--- config.mk ---
export PLATFORM = ihp-sg13g2
export DESIGN_NAME = pwm_sequencer
export DESIGN_NICKNAME = d
export VERILOG_FILES = /design/src/rtl/pwm_sequencer.sv
export SDC_FILE = /design/constraint.sdc
export NUM_CORES = 1
export LEC_CHECK = 0
export BUFFER_PORTS_ARGS = -buffer_cell sg13g2_buf_2
export CELL_PAD_IN_SITES_DETAIL_PLACEMENT = 1
export CELL_PAD_IN_SITES_GLOBAL_PLACEMENT = 2
export CORE_UTILIZATION = 43
export CTS_CLUSTER_DIAMETER = 80
export CTS_CLUSTER_SIZE = 4
export DETAILED_ROUTE_END_ITERATION = 10
export GPL_ROUTABILITY_DRIVEN = 1
export PLACE_DENSITY = 0.92
export RECOVER_POWER = 25
export SLEW_MARGIN = 20
export SYNTH_ARGS = -nofsm -noshare
export SYNTH_HDL_FRONTEND = slang
export SYNTH_SLANG_ARGS = --single-unit
export TNS_END_PERCENT = 10
--- constraint.sdc ---
create_clock -name clk -period 10.1 [get_ports clk]
set_input_delay 1.515 -clock clk [delete_from_list [all_inputs] [get_ports clk]]
set_output_delay 1.515 -clock clk [all_outputs]
set_load 0.02 [all_outputs]
--- src/rtl/pwm_sequencer.sv ---
// PWM gate-drive sequencer: fixed-frequency PWM with soft-start/soft-stop duty ramps
// and period-boundary application of handshaked period/duty/step settings.
module pwm_sequencer #(
    parameter int CNT_WIDTH = 16
) (
    input  logic                 clk,
    input  logic                 rst_n,
    input  logic                 en,
    input  logic                 cfg_valid,
    output logic                 cfg_ready,
    input  logic [CNT_WIDTH-1:0] cfg_period,
    input  logic [CNT_WIDTH-1:0] cfg_duty,
    input  logic [CNT_WIDTH-1:0] cfg_step,
    output logic                 ctrl,
    output logic                 period_start,
    output logic [CNT_WIDTH-1:0] duty_cur,
    output logic [1:0]           state,
    output logic                 at_target
);

    localparam int W = CNT_WIDTH;
    localparam logic [W-1:0] MIN_PERIOD = W'(2);
    localparam logic [W-1:0] ZERO       = '0;
    localparam logic [W-1:0] ONE        = W'(1);

    typedef enum logic [1:0] {
        IDLE = 2'd0,
        RAMP = 2'd1,
        RUN  = 2'd2,
        STOP = 2'd3
    } state_t;

    state_t         state_q;
    state_t         state_d;
    logic [W-1:0]   cnt_q;
    logic [W-1:0]   cnt_d;
    logic [W-1:0]   duty_cur_q;
    logic [W-1:0]   duty_cur_d;
    logic [W-1:0]   period_a_q;
    logic [W-1:0]   period_a_d;
    logic [W-1:0]   duty_a_q;
    logic [W-1:0]   duty_a_d;
    logic [W-1:0]   step_a_q;
    logic [W-1:0]   step_a_d;
    logic [W-1:0]   sh_period_q;
    logic [W-1:0]   sh_period_d;
    logic [W-1:0]   sh_duty_q;
    logic [W-1:0]   sh_duty_d;
    logic [W-1:0]   sh_step_q;
    logic [W-1:0]   sh_step_d;
    logic           pending_q;
    logic           pending_d;
    logic           ctrl_q;
    logic           ctrl_d;

    logic           boundary;
    logic           xfer;
    logic           copy;
    logic [W-1:0]   cur_period;
    logic [W-1:0]   cur_target;
    logic [W-1:0]   nx_period;
    logic [W-1:0]   nx_duty;
    logic [W-1:0]   nx_step;
    logic [W-1:0]   nx_target;
    logic [W-1:0]   duty_step;

    function automatic logic [W-1:0] eff_period(input logic [W-1:0] p);
        return (p < MIN_PERIOD) ? MIN_PERIOD : p;
    endfunction

    function automatic logic [W-1:0] clamp_target(input logic [W-1:0] d,
                                                  input logic [W-1:0] p_eff);
        return (d > p_eff) ? p_eff : d;
    endfunction

    // Saturating move of cur toward tgt by stp; the sum is one bit wider so it never wraps.
    function automatic logic [W-1:0] step_toward(input logic [W-1:0] cur,
                                                 input logic [W-1:0] tgt,
                                                 input logic [W-1:0] stp);
        logic [W:0] sum;
        sum = {1'b0, cur} + {1'b0, stp};
        if (stp == ZERO) begin
            return tgt;
        end else if (cur < tgt) begin
            return (sum >= {1'b0, tgt}) ? tgt : sum[W-1:0];
        end else if (cur > tgt) begin
            return (stp >= (cur - tgt)) ? tgt : (cur - stp);
        end else begin
            return cur;
        end
    endfunction

    // ------------------------------------------------------------------
    // Datapath: clamping, boundary detection, shadow copy and duty update
    // ------------------------------------------------------------------
    always_comb begin
        cur_period = eff_period(period_a_q);
        cur_target = (state_q == STOP) ? ZERO : clamp_target(duty_a_q, cur_period);
        boundary   = (state_q != IDLE) && (cnt_q >= (cur_period - ONE));
        xfer       = cfg_valid && !pending_q;
        copy       = pending_q && ((state_q == IDLE) || boundary);

        nx_period  = copy ? sh_period_q : period_a_q;
        nx_duty    = copy ? sh_duty_q   : duty_a_q;
        nx_step    = copy ? sh_step_q   : step_a_q;
        nx_target  = (state_q == STOP) ? ZERO
                                       : clamp_target(nx_duty, eff_period(nx_period));
        duty_step  = step_toward(duty_cur_q, nx_target, nx_step);
    end

    always_comb begin
        period_a_d  = nx_period;
        duty_a_d    = nx_duty;
        step_a_d    = nx_step;
        sh_period_d = sh_period_q;
        sh_duty_d   = sh_duty_q;
        sh_step_d   = sh_step_q;
        pending_d   = pending_q;

        if (copy) begin
            pending_d = 1'b0;
        end
        if (xfer) begin
            sh_period_d = cfg_period;
            sh_duty_d   = cfg_duty;
            sh_step_d   = cfg_step;
            pending_d   = 1'b1;
        end
    end

    always_comb begin
        cnt_d      = cnt_q + ONE;
        duty_cur_d = duty_cur_q;
        if (state_q == IDLE) begin
            cnt_d      = ZERO;
            duty_cur_d = ZERO;
        end else if (boundary) begin
            cnt_d      = ZERO;
            duty_cur_d = duty_step;
        end
    end

    always_ff @(posedge clk) begin
        if (!rst_n) begin
            cnt_q       <= ZERO;
            duty_cur_q  <= ZERO;
            period_a_q  <= MIN_PERIOD;
            duty_a_q    <= ZERO;
            step_a_q    <= ZERO;
            sh_period_q <= ZERO;
            sh_duty_q   <= ZERO;
            sh_step_q   <= ZERO;
            pending_q   <= 1'b0;
            ctrl_q      <= 1'b0;
        end else begin
            cnt_q       <= cnt_d;
            duty_cur_q  <= duty_cur_d;
            period_a_q  <= period_a_d;
            duty_a_q    <= duty_a_d;
            step_a_q    <= step_a_d;
            sh_period_q <= sh_period_d;
            sh_duty_q   <= sh_duty_d;
            sh_step_q   <= sh_step_d;
            pending_q   <= pending_d;
            ctrl_q      <= ctrl_d;
        end
    end

    // ------------------------------------------------------------------
    // FSM: state register, next-state logic, output logic
    // ------------------------------------------------------------------
    always_ff @(posedge clk) begin
        if (!rst_n) begin
            state_q <= IDLE;
        end else begin
            state_q <= state_d;
        end
    end

    always_comb begin
        state_d = state_q;
        case (state_q)
            IDLE: begin
                if (en) begin
                    state_d = RAMP;
                end
            end
            RAMP: begin
                if (!en) begin
                    state_d = STOP;
                end else if (boundary && (duty_step == nx_target)) begin
                    state_d = RUN;
                end
            end
            RUN: begin
                // A new target reached in one update (step 0) keeps the FSM in RUN.
                if (!en) begin
                    state_d = STOP;
                end else if (boundary && (duty_step != nx_target)) begin
                    state_d = RAMP;
                end
            end
            STOP: begin
                if (en) begin
                    state_d = RAMP;
                end else if (boundary && (duty_step == ZERO)) begin
                    state_d = IDLE;
                end
            end
            default: begin
                state_d = IDLE;
            end
        endcase
    end

    always_comb begin
        ctrl_d       = (state_q != IDLE) && (cnt_q < duty_cur_q);
        period_start = (state_q != IDLE) && (cnt_q == ZERO);
        cfg_ready    = !pending_q;
        at_target    = (duty_cur_q == cur_target);
    end

    assign ctrl     = ctrl_q;
    assign duty_cur = duty_cur_q;
    assign state    = state_q;

endmodule

--- ihp-sg13g2_excerpts/config.mk ---
# Excerpt of ihp-sg13g2/config.mk
# The design's config.mk overrides what is set with ?=.
export DONT_USE_CELLS += \
sg13g2_lgcp_1 \
sg13g2_sighold \
sg13g2_slgcp_1 \
sg13g2_dfrbp_2
export IO_PLACER_V ?= Metal2
export IO_PLACER_H ?= Metal3
export MIN_ROUTING_LAYER    ?= Metal2
export MAX_ROUTING_LAYER    ?= Metal5
--- ihp-sg13g2_excerpts/tech.lef ---
# Excerpt of ihp-sg13g2/lef/sg13g2_tech.lef
LAYER Metal2
  TYPE ROUTING ;
  DIRECTION VERTICAL ;
  PITCH 0.48 ;
  WIDTH 0.20 ;
END Metal2
LAYER Metal3
  TYPE ROUTING ;
  DIRECTION HORIZONTAL ;
  PITCH 0.42 ;
  WIDTH 0.20 ;
END Metal3
LAYER Metal4
  TYPE ROUTING ;
  DIRECTION VERTICAL ;
  PITCH 0.48 ;
  WIDTH 0.20 ;
END Metal4
LAYER Metal5
  TYPE ROUTING ;
  DIRECTION HORIZONTAL ;
  PITCH 0.42 ;
  WIDTH 0.20 ;
END Metal5
# Excerpt of ihp-sg13g2/lef/sg13g2_stdcell.lef
SITE CoreSite
  CLASS CORE ;
  SIZE 0.48 BY 3.78 ;
END CoreSite
--- ihp-sg13g2_excerpts/setRC.tcl ---
# Excerpt of ihp-sg13g2/setRC.tcl
# Resistance in kohm and capacitance in pF, per um of wire. Final timing uses extracted values instead.
set_layer_rc -layer Metal2 -resistance 2.53519E-03 -capacitance 1.69121E-04
set_layer_rc -layer Metal3 -resistance 1.54329E-03 -capacitance 1.82832E-04
set_layer_rc -layer Metal4 -resistance 6.31424E-04 -capacitance 1.66454E-04
set_layer_rc -layer Metal5 -resistance 6.84051E-04 -capacitance 8.57431E-05
set_wire_rc -signal -resistance 2.07259E-03 -capacitance 1.73072E-04
set_wire_rc -clock -resistance 2.48603E-03 -capacitance 1.44812E-04
--- ihp-sg13g2_excerpts/cells.lib ---
/* Parts of the Liberty data used for synthesis and timing (excerpt, values as in the source). It
   holds, for a selection of cell families, the type with the most instances after synthesis. It
   also covers part of the worst setup path after synthesis. Some of that path's arcs have their
   delay table, with only the index points near the path's slews and loads. Where several tables fit
   an arc's edges, the slowest sets its delay; tables that set no delay on this path are left out.
   Other cells, attributes and tables are omitted. */
/* ihp-sg13g2/lib/sg13g2_stdcell_typ_1p20V_25C.lib */
library (sg13g2_stdcell_typ_1p20V_25C) {
  delay_model : table_lookup;
  capacitive_load_unit (1,pf);
  leakage_power_unit : "1pW";
  time_unit : "1ns";
  voltage_unit : "1V";
  nom_temperature : 25;
  nom_voltage : 1.2;
  operating_conditions (sg13g2_stdcell_typ_1p20V_25C) {
    process : 1;
    temperature : 25;
    voltage : 1.2;
  }
  lu_table_template (TIMING_DELAY_7x7ds1) {
    variable_1 : input_net_transition;
    variable_2 : total_output_net_capacitance;
  }
  cell (sg13g2_a21oi_1) {
    area : 9.072;
    cell_leakage_power : 114.477;
    pin (Y) {
      direction : "output";
      function : "!((A1*A2)+B1)";
    }
    pin (A1) {
      direction : "input";
      capacitance : 0.00301392;
    }
    pin (A2) {
      direction : "input";
      capacitance : 0.00304949;
    }
    pin (B1) {
      direction : "input";
      capacitance : 0.00287829;
    }
  }
  cell (sg13g2_a221oi_1) {
    area : 14.5152;
    pin (Y) {
      direction : "output";
      function : "!((A1*A2)+(B1*B2)+C1)";
      timing () {
        related_pin : "A1";
        timing_sense : negative_unate;
        timing_type : combinational;
        when : "(A2 * B1 * !B2 * !C1)";
        cell_rise (TIMING_DELAY_7x7ds1) {
          index_1 ("0.0186, 0.0966");
          index_2 ("0.001, 0.0234");
          values ( \
            "0.10679, 0.30735", \
            "0.135137, 0.3378" \
          );
        }
      }
    }
    pin (A1) {
      direction : "input";
      capacitance : 0.00296655;
    }
    pin (A2) {
      direction : "input";
      capacitance : 0.00300247;
    }
    pin (B1) {
      direction : "input";
      capacitance : 0.00292453;
    }
    pin (B2) {
      direction : "input";
      capacitance : 0.00302059;
    }
    pin (C1) {
      direction : "input";
      capacitance : 0.0028559;
    }
  }
  cell (sg13g2_buf_1) {
    area : 7.2576;
    cell_leakage_power : 110.317;
    pin (X) {
      direction : "output";
      function : "A";
    }
    pin (A) {
      direction : "input";
      capacitance : 0.00226339;
    }
  }
  cell (sg13g2_buf_8) {
    area : 23.5872;
    pin (X) {
      direction : "output";
      function : "A";
      timing () {
        related_pin : "A";
        timing_sense : positive_unate;
        timing_type : combinational;
        cell_fall (TIMING_DELAY_7x7ds1) {
          index_1 ("0.0186, 0.0966");
          index_2 ("0.001, 0.1872, 0.312");
          values ( \
            "0.0630408, 0.128584, 0.164302", \
            "0.100198, 0.166951, 0.202729" \
          );
        }
      }
    }
    pin (A) {
      direction : "input";
      capacitance : 0.00856578;
    }
  }
  cell (sg13g2_nand2_1) {
    area : 7.2576;
    cell_leakage_power : 81.2456;
    pin (Y) {
      direction : "output";
      function : "!(A*B)";
    }
    pin (A) {
      direction : "input";
      capacitance : 0.00288593;
    }
    pin (B) {
      direction : "input";
      capacitance : 0.00297812;
    }
  }
  cell (sg13g2_nand4_1) {
    area : 10.8864;
    pin (Y) {
      direction : "output";
      function : "!(A*B*C*D)";
      timing () {
        related_pin : "D";
        timing_sense : negative_unate;
        timing_type : combinational;
        cell_fall (TIMING_DELAY_7x7ds1) {
          index_1 ("0.0186, 0.0966");
          index_2 ("0.001, 0.0234");
          values ( \
            "0.0829563, 0.26089", \
            "0.108794, 0.289985" \
          );
        }
      }
    }
    pin (A) {
      direction : "input";
      capacitance : 0.00287103;
    }
    pin (B) {
      direction : "input";
      capacitance : 0.00301034;
    }
    pin (C) {
      direction : "input";
      capacitance : 0.00302907;
    }
    pin (D) {
      direction : "input";
      capacitance : 0.00299934;
    }
  }
  cell (sg13g2_nor2_1) {
    area : 7.2576;
    cell_leakage_power : 82.9235;
    pin (Y) {
      direction : "output";
      function : "!(A+B)";
    }
    pin (A) {
      direction : "input";
      capacitance : 0.00304068;
    }
    pin (B) {
      direction : "input";
      capacitance : 0.00291906;
    }
  }
  cell (sg13g2_nor4_1) {
    area : 10.8864;
    pin (Y) {
      direction : "output";
      function : "!(A+B+C+D)";
      timing () {
        related_pin : "B";
        timing_sense : negative_unate;
        timing_type : combinational;
        cell_rise (TIMING_DELAY_7x7ds1) {
          index_1 ("0.0186, 0.0966, 0.174");
          index_2 ("0.001, 0.0234, 0.039");
          values ( \
            "0.110973, 0.377816, 0.561058", \
            "0.136035, 0.404107, 0.587948", \
            "0.152795, 0.425111, 0.609337" \
          );
        }
      }
    }
    pin (A) {
      direction : "input";
      capacitance : 0.00298675;
    }
    pin (B) {
      direction : "input";
      capacitance : 0.003003;
    }
    pin (C) {
      direction : "input";
      capacitance : 0.00297233;
    }
    pin (D) {
      direction : "input";
      capacitance : 0.00283259;
    }
  }
  cell (sg13g2_o21ai_1) {
    area : 9.072;
    pin (Y) {
      direction : "output";
      function : "!((A1+A2)*B1)";
      timing () {
        related_pin : "A2";
        timing_sense : negative_unate;
        timing_type : combinational;
        cell_rise (TIMING_DELAY_7x7ds1) {
          index_1 ("0.0186, 0.0966");
          index_2 ("0.001, 0.0234, 0.039");
          values ( \
            "0.0584838, 0.216364, 0.323736", \
            "0.0878974, 0.251992, 0.359716" \
          );
        }
      }
    }
    pin (A1) {
      direction : "input";
      capacitance : 0.00337155;
    }
    pin (A2) {
      direction : "input";
      capacitance : 0.0033406;
    }
    pin (B1) {
      direction : "input";
      capacitance : 0.00320963;
    }
  }
  cell (sg13g2_or3_1) {
    area : 12.7008;
    pin (X) {
      direction : "output";
      function : "(A+B+C)";
      timing () {
        related_pin : "C";
        timing_sense : positive_unate;
        timing_type : combinational;
        cell_fall (TIMING_DELAY_7x7ds1) {
          index_1 ("0.0186, 0.0966, 0.174");
          index_2 ("0.001, 0.0234, 0.039");
          values ( \
            "0.11264, 0.18736, 0.225768", \
            "0.141305, 0.216676, 0.254781", \
            "0.164365, 0.241043, 0.27962" \
          );
        }
      }
    }
    pin (A) {
      direction : "input";
      capacitance : 0.00259423;
    }
    pin (B) {
      direction : "input";
      capacitance : 0.00252763;
    }
    pin (C) {
      direction : "input";
      capacitance : 0.00240308;
    }
  }
}
-- Cells and area after synthesis, for the excerpt's cell types
- cells by type (cell type ; number ; area (µm²)):
    nand2_1 ; 236 ; 1712.8
    a21oi_1 ; 214 ; 1941.4
    nor2_1 ; 203 ; 1473.3
    buf_1 ; 193 ; 1400.7
    o21ai_1 ; 166 ; 1506.0
    a221oi_1 ; 69 ; 1001.5
    nor4_1 ; 61 ; 664.1
    nand4_1 ; 52 ; 566.1
    buf_8 ; 21 ; 495.3
    or3_1 ; 11 ; 139.7
    types not in the excerpt (30) ; 1125 ; 17666.8
    total ; 2351 ; 28567.7

-- Slew, load and delay along the worst setup path after synthesis
No wires, ideal clock.
- kind: reg-to-reg
- clock arrival at the launching flip-flop: 0.0000 ns
- arcs (cell type ; timing arc ; transitions ; input slew (ns) ; output load (pF) ; arc delay (ns) ; output arrival (ns)):
    dfrbpq_1 ; CLK to Q ; rise to fall ; 0.0000 ; 0.0084 ; 0.1635 ; 0.1635
    buf_8 ; A to X ; fall to fall ; 0.0358 ; 0.0328 ; 0.0825 ; 0.2459
    nor4_2 ; A to Y ; fall to rise ; 0.0283 ; 0.0121 ; 0.1811 ; 0.4270
    and3_1 ; C to X ; rise to rise ; 0.1630 ; 0.0087 ; 0.1764 ; 0.6034
    buf_8 ; A to X ; rise to rise ; 0.0554 ; 0.0293 ; 0.0849 ; 0.6883
    nand4_1 ; D to Y ; rise to fall ; 0.0297 ; 0.0030 ; 0.1025 ; 0.7908
    a221oi_1 ; A1 to Y ; fall to rise ; 0.0759 ; 0.0116 ; 0.2236 ; 1.0144
    nor4_2 ; C to Y ; rise to fall ; 0.2136 ; 0.0036 ; 0.0835 ; 1.0979
    buf_4 ; A to X ; fall to fall ; 0.0542 ; 0.0286 ; 0.0988 ; 1.1966
    or3_1 ; C to X ; fall to fall ; 0.0374 ; 0.0084 ; 0.1444 ; 1.3410
    buf_8 ; A to X ; fall to fall ; 0.0506 ; 0.0268 ; 0.0874 ; 1.4284
    a221oi_1 ; A2 to Y ; fall to rise ; 0.0266 ; 0.0039 ; 0.1472 ; 1.5757
    [20 not listed] ; n/a ; n/a ; n/a ; n/a ; n/a ; n/a
    o21ai_1 ; A2 to Y ; fall to rise ; 0.0381 ; 0.0090 ; 0.1229 ; 3.8434
    a21oi_2 ; A2 to Y ; rise to fall ; 0.1333 ; 0.0084 ; 0.0956 ; 3.9390
    buf_8 ; A to X ; fall to fall ; 0.0620 ; 0.0347 ; 0.0957 ; 4.0347
    buf_16 ; A to X ; fall to fall ; 0.0298 ; 0.0329 ; 0.0742 ; 4.1088
    nor4_1 ; B to Y ; fall to rise ; 0.0225 ; 0.0026 ; 0.1309 ; 4.2397
    or3_1 ; B to X ; rise to rise ; 0.1136 ; 0.0066 ; 0.1235 ; 4.3632
    nand4_1 ; D to Y ; rise to fall ; 0.0409 ; 0.0057 ; 0.1281 ; 4.4914
    nor4_2 ; B to Y ; fall to rise ; 0.1028 ; 0.0031 ; 0.1458 ; 4.6372
    nand4_1 ; B to Y ; rise to fall ; 0.0974 ; 0.0114 ; 0.1829 ; 4.8201
    nor3_2 ; C to Y ; fall to rise ; 0.1662 ; 0.0035 ; 0.0949 ; 4.9151
    o21ai_1 ; A2 to Y ; rise to fall ; 0.0819 ; 0.0024 ; 0.0649 ; 4.9800
    and4_1 ; D to X ; fall to fall ; 0.0366 ; 0.0014 ; 0.0859 ; 5.0659
- arrival: 5.0659 ns
- required time: 9.9822 ns
- slack: 4.9164 ns

==> impl_metrics.tcl <==
set metrics [dict create \
    switching_share_pct 47.9 \
    drive_above_1_share_pct 7.07 \
    drtPass1Iterations 5 \
    critPathTopFamily "simple AND/OR/NAND/NOR gates" \
    gp_congestion 0.586 \
    drt_first_iter_violations 1358 \
    first_global_vias 17600 \
    ff2ff_path_depth 37 \
    gr-usage-all-layers_pct 13.2 \
    area_delta_synth_final_pct 4.09 \
    power.internal_mw 2.12 \
    cp_slowest_stage_delay_ps 540 \
    cts_resized 0 \
    combPwrFrac_pct 63.3 \
    reg2reg_to "state[1]" \
    postCtsSetupBuffers 0 \
    p_leak_nw 2080 \
    cts_hold_buf 0 \
    die_w_um 293 \
    final_cell_mix "nand2_1 (236), a21oi_1 (214), nor2_1 (203)" \
    ctsRootBufferMaster "buf_8" \
    rsz0062_at_grt "no" \
    die-area_mm2 0.0857 \
    hold_slack_ps 305 \
    coreArea_mm2 0.0652 \
    netlist_instances 2351 \
    cts_max_path_buffers 3 \
    failed_checks "fanout limit" \
    final.setup.tns_ps 0 \
    ys_ff_latch 132 \
    final_common_cell "nand2_1" \
    path_buf_inv 9 \
    cts_tree "done" \
    htreeDepth 5 \
    drt-vias-per-instance 7.09 \
    synth_warnings 1 \
    end_kind "register" \
    cts_sinks 132 \
    critPathLaunchType "register" \
    cp.arrival_ps 8110 \
    wl_um 87400 \
    hp-class "register to register" \
    cts_buffers 49 \
    chipHeight_um 293 \
    io_pins 74 \
    yosysSeqAreaShare_pct 22.6 \
    worstMarginPinSlew_ps 633 \
    grt_overflow 0 \
    hpwl_um 71600 \
    vias 17500 \
    finalCritPeriodShare_pct 78.1 \
    crit_fanout 8 \
    syn_area_per_cell_um2 12.2 \
    clk_pin_slew_ps 30 \
    r2r_start "period_a_q[3]" \
    clock_latency_ps 380 \
    clock_skew_ps 10.1 \
    path_class "register to register" \
    crit_top_cell "buf_1" \
    num_rows 67 \
    drv_fanout 1 \
    cp_data_required_time_ps 10320 \
    min_period_ps 7890 \
    grt_pass1_wl_um 131000 \
    io_buffers 73 \
    endpoint "state[1]" \
    power_density_mw_per_mm2 137 \
    vdd_drop_max_mv 8.00 \
    synth_cell_types 40 \
    status "finished, violations left" \
    cp_slowest_cell "a221oi_1" \
    p_total_mw 4.07 \
    initial_core_util_pct 43.8 \
    r2r_slack_ps 2210 \
    grt_use_metal2_pct 29.8 \
    slew_headroom_pct 74.8 \
    ant_nets 0 \
    setup_viol 0 \
    route.detailed.drc 0 \
    p_sw_mw 1.95 \
    wl_per_cell_um 35.5 \
    power_frac_clock_pct 17.0 \
    crit_start "period_a_q[3]" \
    final-hold-violation-count 0 \
    synthFlopType "dfrbpq_1" \
    grt_use_metal4_pct 0.733 \
    num-nets-final 2510 \
    final_core_util_pct 45.6 \
    maxCapViolCount 0 \
    taps 0 \
    synth_area_mm2 0.0286 \
    top_usage_layer "Metal2" \
    antenna_found_initial 0 \
    use_metal3_pct 22.9 \
    power_frac_seq_pct 19.7 \
    cp.depth 37 \
    grt_start_max_net_pins 17 \
    fmax_ghz 0.127 \
    slew_violations 0 \
    num_antenna_cells 0 \
]
## cell type report
| type | count | area [µm²] |
|---|---|---|
| Clock buffer | 49 | 1500 |
| Clock inverter | 4 | 21.8 |
| Fill cell | 4935 | 35400 |
| Inverter | 96 | 528 |
| Multi-Input combinational cell | 1804 | 18400 |
| Sequential cell | 132 | 6470 |
| Tie cell | 132 | 958 |
| Timing Repair Buffer | 243 | 1890 |
## flip-flops by register name, indices dropped and copies added, names as in the netlist
signal,cells
cnt_q,16
duty_a_q,16
duty_cur,16
period_a_q,16
sh_duty_q,16
sh_period_q,16
sh_step_q,16
step_a_q,16
state,2
ctrl,1
pending_q,1
## cells in the mapped netlist (11+ instances only)
cell      number  area, µm²
nor2b_1       36        327
nand2b_1      86        780
nand3_1      110        998
nor3_1        79        717
buf_2         61        553
xor2_1        25        363
and2_1        68        617
nand4_1       52        566
buf_8         21        495
a22oi_1       48        521
and3_1        23        292
nor2_1       203       1470
nor4_2        17        370
or4_1         16        232
a21oi_1      214       1940
mux2_1        54        980
and4_1        24        348
a221oi_1      69       1000
nand2_1      236       1710
a21o_1        39        495
o21ai_1      166       1510
nor4_1        61        664
buf_1        193       1400
inv_1         93        506
buf_4         39        566
nand3b_1      12        152
dfrbpq_1     132       6470
or2_1         24        218
or3_1         11        140
xnor2_1       91       1320
a21oi_2       11        160
## kinds of logic after synthesis
family / share of synthesized area (%)
AOI/OAI and AO/OA: 19.7
xor gates and xnor gates: 5.89
buffers and inverters: 13.0
DFF: 22.6
muxes: 4.03
other: 0.0254
and+or+nand+nor: 34.7
## per-stage QoR
stage	setup slack [ps]	area, µm²	instances
2_1_floorplan	4920	29500	2482
3_3_place_gp	2960	28200	2407
3_5_place_dp	2500	28200	2407
5_1_grt	1750	29700	2460
6_report	2210	29700	2460
4_1_cts	2430	29700	2460
## tightest hold or removal path: stages (launching register included)
cell and delay [ps]:
dfrbpq_1 170, nand2b_1 40, a21oi_1 50
## worst min-delay path by stage
| stage | startpoint | to | slack (ps) | cells past startpoint |
|---|---|---|---|---|
| after floorplan | sh_step_q[12] | sh_step_q[12] | 280 | 2 |
| after global placement | sh_step_q[14] | sh_step_q[14] | 300 | 2 |
| after detailed placement | sh_step_q[13] | sh_step_q[13] | 300 | 2 |
| after CTS | sh_step_q[13] | sh_step_q[13] | 310 | 2 |
| after global routing | sh_step_q[13] | sh_step_q[13] | 340 | 2 |
| final | sh_step_q[13] | sh_step_q[13] | 300 | 2 |
## power groups by stage
stage	combinational [mW]	clock, mW	sequential, mW
2_1_floorplan	2.05	0	0.782
4_1_cts	2.48	0.692	0.804
3_5_place_dp	2.46	0	0.809
6_report	2.58	0.691	0.804
5_1_grt	2.76	0.720	0.809
3_3_place_gp	2.41	0	0.807
## routing by layer
layer	routed length, µm	vias up
Metal2	39200	8339
Metal4	5800	42
Metal3	42000	773
Metal1	-	8299
Metal5	410	-
No activity file was read; power rests on OpenSTA's default activity.
